File: src/rtl/serializer_vrtl.sv
// Parallel-to-serial stage: one packed frame of N_SAMPLES words in, one word per beat out.
// Optional SERIALIZER_MSB_FIRST_EN emits the highest-index word first; default is word 0 first.
module serializer_vrtl #(
   parameter int BIT_WIDTH = 32,
   parameter int N_SAMPLES = 8
) (
   input  logic                           clk,
   input  logic                           reset,
   input  logic [BIT_WIDTH*N_SAMPLES-1:0] recv_msg,
   input  logic                           recv_val,
   output logic                           recv_rdy,
   output logic [BIT_WIDTH-1:0]           send_msg,
   output logic                           send_val,
   input  logic                           send_rdy,
   output logic                           dbg_state
);

   localparam int CW = (N_SAMPLES > 1) ? $clog2(N_SAMPLES) : 1;
   localparam int FW = BIT_WIDTH * N_SAMPLES;
   localparam logic [CW-1:0] LAST = CW'(N_SAMPLES - 1);

   typedef enum logic {
      IDLE = 1'b0,
      SEND = 1'b1
   } state_t;

   state_t          state, state_nxt;
   logic [CW-1:0]   cnt, cnt_nxt;
   logic [FW-1:0]   buffer, buffer_nxt;
   logic            last_word;

   // Handshake: a transfer happens on a rising edge where val & rdy are both high.
   // send_val is never withdrawn once raised; recv_rdy combinationally follows send_rdy
   // on the last word so a new frame can be taken with no bubble.

   assign last_word = (cnt == LAST);
   assign dbg_state = (state == SEND);

   always_ff @(posedge clk or negedge reset) begin
      if (!reset) begin
         state  <= IDLE;
         cnt    <= '0;
         buffer <= '0;
      end else begin
         state  <= state_nxt;
         cnt    <= cnt_nxt;
         buffer <= buffer_nxt;
      end
   end

   always_comb begin
      state_nxt  = state;
      cnt_nxt    = cnt;
      buffer_nxt = buffer;
      recv_rdy   = 1'b0;
      send_val   = 1'b0;
      case (state)
         IDLE: begin
            recv_rdy = 1'b1;
            if (recv_val) begin
               buffer_nxt = recv_msg;
               cnt_nxt    = '0;
               state_nxt  = SEND;
            end
         end
         SEND: begin
            send_val = 1'b1;
            recv_rdy = last_word & send_rdy;
            if (send_rdy) begin
               if (!last_word) begin
                  cnt_nxt = cnt + 1'b1;
               end else begin
                  cnt_nxt = '0;
                  if (recv_val) begin
                     buffer_nxt = recv_msg;
                  end else begin
                     state_nxt = IDLE;
                  end
               end
            end
         end
         default: begin
            state_nxt = IDLE;
            cnt_nxt   = '0;
         end
      endcase
   end

   // Word select driven only by registered state, so recv_msg never reaches send_msg.
   always_comb begin
      send_msg = '0;
      if (state == SEND) begin
         for (int i = 0; i < N_SAMPLES; i++) begin
            if (cnt == CW'(i)) begin
`ifdef SERIALIZER_MSB_FIRST_EN
               send_msg = buffer[BIT_WIDTH*(N_SAMPLES-1-i) +: BIT_WIDTH];
`else
               send_msg = buffer[BIT_WIDTH*i +: BIT_WIDTH];
`endif
            end
         end
      end
   end

endmodule

File: config.mk
export PLATFORM = ihp-sg13g2
export DESIGN_NAME = serializer_vrtl
export DESIGN_NICKNAME = d
export VERILOG_FILES = /design/src/rtl/serializer_vrtl.sv
export SDC_FILE = /design/constraint.sdc
export NUM_CORES = 1
export LEC_CHECK = 0
export ABC_CLOCK_PERIOD_IN_PS = 1300
export BUFFER_PORTS_ARGS = -buffer_cell sg13g2_buf_1
export CAP_MARGIN = 0
export CORE_MARGIN = 24
export CORE_UTILIZATION = 50
export CTS_CLUSTER_DIAMETER = 60
export CTS_CLUSTER_SIZE = 7
export DETAILED_ROUTE_END_ITERATION = 16
export HOLD_SLACK_MARGIN = 0.05
export PLACE_DENSITY_LB_ADDON = 0.08
export SLEW_MARGIN = 0
export SYNTH_ARGS = -nofsm -noshare
export SYNTH_HDL_FRONTEND = slang
export SYNTH_SLANG_ARGS = --single-unit
File: constraint.sdc
create_clock -name clk -period 1.3 [get_ports clk]
set_clock_uncertainty 0.2 [all_clocks]
set_input_delay 0.26 -clock clk [delete_from_list [all_inputs] [get_ports clk]]
set_output_delay 0.26 -clock clk [all_outputs]
set_load 0.01 [all_outputs]
==> results.py, run 1 <==
metrics = {
    "layout": {
        "n_antenna_cell": 0,
        "layout_commonest_cell": "buf_1",
        "fill_cells": 1384,
        "mostFrequentLayoutCells": "buf_1 (355), mux2_1 (286), dlygate4sd3_1 (258), dfrbpq_1 (257), buf_16 (104)",
        "area_growth_syn_to_layout_pct": 56.2,
        "multiInputGateArea_um2": 8400,
        "nets": 1883,
        "ff_latch_area_um2": 12700,
        "drive_gt1_share_pct": 19.5,
        "fin_area_um2": 35200,
    },
    "yosys": {
        "synth_area_per_cell_um2": 27.2,
        "ys_ff_latch": 260,
        "ys_seq_area_share_pct": 56.6,
        "synth_area_um2": 22500,
        "synth_warnings": 1,
        "synthesis.instances": 827,
        "yosysUniqueCellTypes": 25,
        "synth_nets": 1087,
    },
    "placement": {
        "dpl_cell_area_um2": 25900,
        "io_buffer_count": 294,
        "dp_hpwl_mm": 39.6,
        "place_congestion": 0.574,
    },
    "die": {
        "pin_count": 295,
        "fp.coreArea_um2": 44100,
        "die_height_um": 260,
        "dieArea_um2": 67700,
        "die_w_um": 260,
        "tap_cells": 0,
        "initial_core_util_pct": 51.0,
        "rows": 55,
    },
    "drt": {
        "dr.pass1.iters": 4,
        "antenna_left": 0,
        "drt-vias-per-instance": 5.90,
        "wl_mm": 57.9,
        "vias": 9594,
        "avgRoutedWirePerCell_um": 35.6,
        "drc": 0,
        "drt-initial-drc-count": 513,
    },
    "worst_setup_path": {
        "ff2ff_path_depth": 8,
        "criticalPathCategory": "reg -> out",
        "cp-end-kind": "output pin",
        "r2r_start": "cnt[1]",
        "rr_endpoint": "buffer[82]",
        "cp.arrival_ns": 1.37,
        "path_max_fanout": 7,
        "rrSetupSlack_ns": -0.26,
        "start_kind": "flop",
        "cp_data_required_time_ns": 0.84,
    },
    "power_and_ir_drop": {
        "p_leak_nw": 1020,
        "power.total_mw": 40.0,
        "powerDensity_nw_per_um2": 1140,
        "ir_drop_mv": 26.5,
    },
    "clock_network": {
        "clk_path_buf_depth": 3,
        "cts_buffers": 47,
        "cts_sinks": 260,
        "insertion_delay_ns": 0.31,
        "cts_tree": "built",
        "clk_pin_slew_worst_paths_ns": 0.02,
        "htree_levels": 3,
        "root_buffer": "buf_8",
    },
    "global_routing": {
        "track_usage_pct": 10.6,
        "grt_pass1_vias": 10700,
        "grt.overflow.total": 0,
        "grt_pass1_wl_mm": 82.0,
        "antenna_found_initial": 0,
        "grt_max_degree": 9,
    },
    "outcome": {
        "status": "complete, but fails checks",
        "failed_checks": "negative setup slack",
    },
    "sta": {
        "slew_viol_final": 0,
        "period_needed_ns": 1.83,
        "finalSetupViolations": 289,
        "max_slew.worst_pin.slew_ns": 0.204,
        "drv_fanout": 0,
        "setup_slack_ns": -0.528,
        "fin_crit_sh_pct": 141,
        "rsz0062_at_grt": "yes",
        "max-slew-margin-rel_pct": 91.8,
        "hold_viol": 0,
        "fmax_mhz": 547,
    },
    "min_path": {
        "min_from": "send_rdy",
        "hp-class": "in -> reg",
        "whs_path_depth": 5,
        "holdPathEnd": "cnt[1]",
    },
    "flow_run": {
        "max_cap_viol_count": 0,
    },
}
## Yosys cell counts
library cell / count / area, um2
a21o_1: 15 / 191
a21oi_1: 39 / 354
a221oi_1: 17 / 247
a22oi_1: 31 / 336
and2_1: 5 / 45.4
and3_1: 5 / 63.5
buf_1: 19 / 138
buf_16: 27 / 1220
buf_2: 15 / 136
buf_4: 1 / 14.5
buf_8: 4 / 94.3
dfrbpq_1: 260 / 12700
inv_1: 5 / 27.2
mux2_1: 286 / 5190
mux4_1: 30 / 1140
nand2_1: 28 / 203
nand2b_1: 12 / 109
nand3_1: 6 / 54.4
nand3b_1: 2 / 25.4
nor2_1: 5 / 36.3
nor2b_1: 7 / 63.5
nor3_1: 1 / 9.07
o21ai_1: 4 / 36.3
or2_1: 2 / 18.1
xnor2_1: 1 / 14.5
## power breakdown
group / switching, mW / internal (mW) / total [mW]
Clock: 2.47 / 4.97 / 7.44
Combinational: 5.25 / 9.58 / 14.8
Sequential: 1.43 / 16.3 / 17.7
Total: 9.15 / 30.9 / 40.0
## flip-flops by register name, indices dropped and copies added, names as in the netlist
register,count
buffer,256
cnt,3
dbg_state,1
## final cells by class
cell class              instances  area share (%)
multi-input cells             496            23.9
clock buffers                  49            5.76
clock inverters                 4          0.0723
flip-flops and latches        260            36.2
inverters                       5           0.129
repair buffers                813            33.9
## metrics by stage
| stage | hold WS, ns | util (%) | setup TNS (ns) | worst slack [ns] | cells |
|---|---|---|---|---|---|
| final | 0.104 | 79.7 | -66.61 | -0.528 | 1627 |
| after detailed placement | 0.110 | 58.8 | -52.51 | -0.252 | 1256 |
| after global routing | 0.0876 | 79.7 | -97.77 | -0.586 | 1627 |
| after CTS | 0.0734 | 75.3 | -56.24 | -0.493 | 1581 |
| after floorplan | 0.0967 | - | -19.88 | -0.0847 | 827 |
| after global placement | 0.108 | 58.8 | -40.51 | -0.222 | 1256 |
## critical path: stages (launching register included)
cell	delay, ns
dfrbpq_2	0.20
buf_8	0.09
buf_1	0.08
buf_8	0.08
mux2_1	0.16
a221oi_1	0.14
a21o_1	0.14
a21oi_1	0.08
buf_2	0.10
## how the worst max path moves through the flow
stage	start	end	slack (ns)
6_report	cnt[2]	send_msg[13]	-0.53
3_3_place_gp	cnt[2]	send_msg[25]	-0.22
5_1_grt	cnt[2]	send_msg[19]	-0.59
4_1_cts	cnt[0]	send_msg[17]	-0.49
2_1_floorplan	cnt[0]	buffer[102]	-0.08
3_5_place_dp	cnt[2]	buffer[146]	-0.25
## kinds of logic after synthesis
family | count (synthesis) | synth area share (%)
simple gates | 73 | 2.79
mux | 316 | 28.1
xor+xnor | 1 | 0.0645
buf+inv | 71 | 7.26
compound gates | 106 | 5.17
flops | 260 | 56.6
## routing by layer
metal   GRT usage [%]  vias up  routed length (um)
Metal5              0        -                   0
Metal4          0.165        0                1570
Metal3           16.8      154               24900
Metal2           26.6     4530               31400
Metal1              -     4910                   -
## repair_timing
action,4_1_cts,5_1_grt
pin swaps,39,29
endpoints found under the hold margin,259,0
resized for setup,149,115
hold buffers,258,0
endpoints found under the setup margin,289,289
setup buffers,14,51
No activity file was read; power rests on OpenSTA's default activity.
==> run 2: changes to the inputs <==
- BUFFER_PORTS_ARGS: -buffer_cell sg13g2_buf_1 -> unset
- DONT_BUFFER_PORTS: unset -> 1
==> run 2 against run 1 <==
The flow finishes with violations (negative hold slack, max-fanout violations, negative setup slack). Sequential power is essentially flat. Die area unchanged. Sequential share of layout area grew 3.0 points. Critical path type unchanged. Critical endpoint is now send_msg[7].
==> results.py, run 2 (synthesized netlist as in run 1, its figures left out) <==
metrics = {
    "outcome": {
        "failed_checks": "negative hold slack, max-fanout violations, negative setup slack",
        "status": "complete, but fails checks",
    },
    "worst_setup_path": {
        "cp_common_cell": "buf_8",
        "cp_data_required_time_ns": 0.84,
        "path_delay_family": "compound AO/OA/AOI/OAI gates",
        "cpMaxStageDelayCell": "dfrbpq_2",
        "path_max_fanout": 8,
        "slowest_delay_ns": 0.20,
        "cp-end-kind": "output pin",
        "r2r_start": "cnt[0]",
        "path_cells": "buf_8 -> buf_8 -> mux2_1 -> a221oi_1 -> a21o_1 -> a21oi_2",
        "cp.arrival_ns": 1.29,
        "criticalPathCategory": "reg -> out",
        "start_kind": "flop",
        "cp_num_buf_inv": 2,
        "critPathLaunch": "cnt[2]",
    },
    "clock_network": {
        "clk_path_buf_depth": 3,
        "cts_tree": "built",
        "root_buffer": "buf_8",
        "cts_buffers": 48,
        "htree_levels": 3,
        "cts_sinks": 260,
        "insertion_delay_ns": 0.31,
        "clk_pin_slew_worst_paths_ns": 0.02,
    },
    "layout": {
        "multiInputGateArea_um2": 8420,
        "area_growth_syn_to_layout_pct": 44.2,
        "nets": 1527,
        "drive_gt1_share_pct": 21.5,
        "mostFrequentLayoutCells": "mux2_1 (286), dlygate4sd3_1 (258), dfrbpq_1 (257), buf_16 (109), buf_8 (58)",
        "fill_cells": 1553,
        "largest_reg_flops": 256,
        "utilization_pct": 73.6,
        "layout_commonest_cell": "mux2_1",
        "regMostFlops": "buffer",
        "instances_no_fill": 1273,
        "n_antenna_cell": 0,
        "ff_latch_area_um2": 12700,
    },
    "power_and_ir_drop": {
        "powerDensity_nw_per_um2": 1210,
        "ir_drop_mv": 19.0,
        "p_leak_nw": 1160,
        "power.total_mw": 39.2,
    },
    "drt": {
        "drt-initial-drc-count": 471,
        "drc": 0,
        "avgRoutedWirePerCell_um": 43.5,
        "wl_mm": 55.4,
        "dr.pass1.iters": 4,
        "wl_metal2_mm": 30.8,
        "vias": 8493,
        "drt-vias-per-instance": 6.67,
        "antenna_left": 0,
        "route.metal4.wl_um": 968,
        "dr_wl_metal3_mm": 23.7,
    },
    "sta": {
        "fmax_mhz": 572,
        "setup_tns_ns": -71.06,
        "hold_viol": 118,
        "setup_slack_ns": -0.449,
        "fin_crit_sh_pct": 135,
        "finalSetupViolations": 289,
        "rsz0062_at_grt": "yes",
        "max_slew.worst_pin.slew_ns": 0.235,
        "max-slew-margin-rel_pct": 90.6,
        "whs_ns": -0.0918,
        "period_needed_ns": 1.75,
        "slew_viol_final": 0,
        "drv_fanout": 1,
    },
    "placement": {
        "place_congestion": 0.567,
        "io_buffer_count": 0,
        "dp.cells": 908,
        "dp_hpwl_mm": 37.9,
        "pre_cts_ws_ns": -0.372,
    },
    "min_path": {
        "hp-class": "in -> async",
    },
    "die": {
        "tap_cells": 0,
        "die_height_um": 260,
        "initial_core_util_pct": 51.0,
        "rows": 55,
        "dieArea_um2": 67700,
        "pin_count": 295,
        "die_w_um": 260,
        "fp.coreArea_um2": 44100,
    },
    "flow_run": {
        "max_cap_viol_count": 0,
    },
    "global_routing": {
        "grt_pass1_wl_mm": 78.0,
        "antenna_found_initial": 0,
        "grt.overflow.total": 0,
        "metal3_usage_pct": 15.9,
        "grt_max_degree": 261,
        "grt_pass1_vias": 9193,
        "metal2_usage_pct": 25.8,
        "use_metal4_pct": 0.177,
        "track_usage_pct": 10.2,
        "grt.busiest_layer": "Metal2",
    },
}
==> run 2: cell types whose count changed in the layout (fill, tap and decap cells not counted), sizes merged <==
cell,before,now
buf,604,248
inv,9,11
==> run 2: metal layers <==
metal   vias up  share of wire, %
Metal4        2               1.7
Metal1     4207                 -
Metal3      139                43
Metal5        -             0.013
Metal2     4145                55
==> run 2: metrics by stage <==
| stage | instance area (um2) | hold slack, ns |
|---|---|---|
| 6_report | 32500 | -0.0918 |
| 5_1_grt | 32500 | 0.0505 |
| 4_1_cts | 31300 | -0.130 |
| 3_5_place_dp | 23000 | 0.110 |
| 3_3_place_gp | 23000 | 0.108 |
| 2_1_floorplan | 22700 | 0.0967 |
==> run 2: path summary, 6_finish.rpt <==
check / end / slack (ns) / cells past startpoint
min in group clk: buffer[240] / 0.11 / 1
max in group asynchronous: buffer[246] / 0.86 / 0
max: send_msg[7] / -0.45 / 6
min reg2reg: buffer[240] / 0.11 / 1
max reg2reg: buffer[72] / -0.29 / 10
min: buffer[34] / -0.09 / 0
==> run 2: area by class of cell <==
| class | count | share of cell area [%] |
|---|---|---|
| Multi-Input combinational cell | 496 | 25.9 |
| Sequential cell | 260 | 39.2 |
| Clock inverter | 6 | 0.123 |
| Timing Repair Buffer | 456 | 28.3 |
| Clock buffer | 50 | 6.32 |
| Inverter | 5 | 0.117 |
==> run 2: power by group <==
part	total (mW)	internal [mW]	switching, mW
Sequential	17.8	16.3	1.48
Combinational	13.9	8.80	5.06
Clock	7.58	5.03	2.55
==> run 2: repair_timing <==
item / 4_1_cts / 5_1_grt
endpoints found under the setup margin: 287 / 289
endpoints found under the hold margin: 269 / 93
setup buffers: 43 / 9
hold buffers: 202 / 57
pin swaps: 40 / 34
gates resized for setup: 225 / 22
==> run 3: changes to the inputs <==
- CTS_BUF_LIST: unset -> sg13g2_buf_16
==> run 3 against run 2 <==
The run still ends with negative hold slack, max-fanout violations, negative setup slack unresolved. Core utilization is essentially flat. Non-clock buffer count shrank 7. Wire length grew 0.76%. Flip-flop and latch count is the same. Critical endpoint is now send_msg[25]. Largest cell class unchanged. Largest power group unchanged. Highest routed layer unchanged.
==> results.py, run 3 (synthesized netlist as in run 1, its figures left out) <==
metrics = {
    "worst_setup_path": {
        "cp.arrival_ns": 1.23,
        "r2r_start": "cnt[0]",
        "cpMaxStageDelayCell": "dfrbpq_2",
        "cp_common_cell": "buf_8",
        "criticalPathCategory": "reg -> out",
        "critPathLaunch": "cnt[2]",
        "cp_data_required_time_ns": 0.84,
        "path_max_fanout": 8,
        "path_cells": "buf_8 -> buf_16 -> and2_2 -> buf_8 -> a221oi_1 -> a21o_1 -> a21oi_2",
        "slowest_delay_ns": 0.19,
        "start_kind": "flop",
        "cp-end-kind": "output pin",
    },
    "clock_network": {
        "insertion_delay_ns": 0.26,
        "cts_sinks": 260,
        "cts_tree": "built",
        "htree_levels": 3,
        "clk_pin_slew_worst_paths_ns": 0.02,
        "root_buffer": "buf_16",
        "clk_path_buf_depth": 3,
        "cts_buffers": 48,
    },
    "die": {
        "rows": 55,
        "pin_count": 295,
        "tap_cells": 0,
        "dieArea_um2": 67700,
        "die_height_um": 260,
        "initial_core_util_pct": 51.0,
        "fp.coreArea_um2": 44100,
        "die_w_um": 260,
    },
    "drt": {
        "dr.pass1.iters": 5,
        "drt-vias-per-instance": 6.73,
        "wl_mm": 55.8,
        "antenna_left": 0,
        "avgRoutedWirePerCell_um": 44.1,
        "drc": 0,
        "drt-initial-drc-count": 482,
        "vias": 8514,
    },
    "power_and_ir_drop": {
        "p_leak_nw": 1170,
        "power.total_mw": 39.7,
        "ir_drop_mv": 24.7,
        "powerDensity_nw_per_um2": 1220,
    },
    "global_routing": {
        "grt_max_degree": 261,
        "antenna_found_initial": 0,
        "grt.busiest_layer": "Metal2",
        "metal2_usage_pct": 25.5,
        "metal3_usage_pct": 16.2,
        "grt_pass1_wl_mm": 78.0,
        "grt_pass1_vias": 9173,
        "use_metal4_pct": 0.184,
        "track_usage_pct": 10.2,
        "grt.overflow.total": 0,
    },
    "sta": {
        "hold_viol": 8,
        "fmax_mhz": 591,
        "setup_slack_ns": -0.391,
        "setup_tns_ns": -72.92,
        "drv_fanout": 1,
        "max-slew-margin-rel_pct": 80.7,
        "fin_crit_sh_pct": 130,
        "max_slew.worst_pin.slew_ns": 0.483,
        "rsz0062_at_grt": "yes",
        "finalSetupViolations": 289,
        "whs_ns": -0.0349,
        "period_needed_ns": 1.69,
        "slew_viol_final": 0,
    },
    "layout": {
        "utilization_pct": 73.6,
        "largest_reg_flops": 256,
        "drive_gt1_share_pct": 21.2,
        "nets": 1520,
        "layout_commonest_cell": "mux2_1",
        "fill_cells": 1529,
        "fin_area_um2": 32500,
        "area_growth_syn_to_layout_pct": 44.2,
        "instances_no_fill": 1266,
        "mostFrequentLayoutCells": "mux2_1 (286), dlygate4sd3_1 (259), dfrbpq_1 (257), buf_16 (115), buf_1 (45)",
        "regMostFlops": "buffer",
        "n_antenna_cell": 0,
    },
    "placement": {
        "pre_cts_ws_ns": -0.372,
        "io_buffer_count": 0,
        "dpl_cell_area_um2": 23000,
        "dp.cells": 908,
        "dp_hpwl_mm": 37.9,
        "place_congestion": 0.567,
    },
    "outcome": {
        "status": "complete, but fails checks",
        "failed_checks": "negative hold slack, max-fanout violations, negative setup slack",
    },
    "min_path": {
        "hp-class": "in -> async",
    },
    "flow_run": {
        "max_cap_viol_count": 0,
    },
}
==> run 3: changes by cell type in the layout (fill, tap and decap cells not counted), sizes merged <==
| cell | change |
|---|---|
| inv | +1 |
| dlygate4sd3 | +1 |
| buf | -9 |
==> run 3: where the power goes <==
group          switching, mW  internal, mW  total [mW]
registers               1.48          16.3        17.8
logic                   5.06          8.71        13.8
clock network           2.62          5.51        8.13
==> run 3: worst paths after layout <==
path / to / slack [ns] / cells past startpoint
worst min register to register: buffer[240] / 0.11 / 1
worst max register to register: buffer[222] / -0.30 / 10
worst max-delay path: send_msg[25] / -0.39 / 7
max in group asynchronous: buffer[251] / 0.13 / 1
min in group clk: buffer[240] / 0.11 / 1
worst min-delay path: buffer[129] / -0.03 / 0
==> run 3: final cells by class <==
type                    instances  area [um2]  area share [%]
multi-input cells             496        8430            26.0
flip-flops and latches        260       12700            39.3
inverters                       5        38.1           0.117
clock buffers                  49        2220            6.85
repair buffers                449        8970            27.6
clock inverters                 7        50.8           0.157
==> run 3: worst max-delay path: cells and delay by family, from the launching register on <==
family | cells | cell delay, ns
compound gates | 3 | 0.41
buf+inv | 3 | 0.28
simple gates | 1 | 0.10
flops | 1 | 0.19
==> run 3: repair_timing <==
| item | in CTS | in global routing |
|---|---|---|
| setup endpoints to repair | 286 | 289 |
| setup buffers | 40 | 5 |
| hold buffers | 202 | 57 |
| pin swaps | 40 | 23 |
| gates resized for setup | 224 | 20 |
| hold endpoints to repair | 262 | 74 |
==> run 3: per-layer routing <==
layer / wire, um / part of all wire, % / vias up
Metal1: - / - / 4201
Metal2: 31000 / 56 / 4157
Metal3: 23800 / 43 / 154
Metal4: 1080 / 1.9 / 2
Metal5: 1 / 0.0018 / -
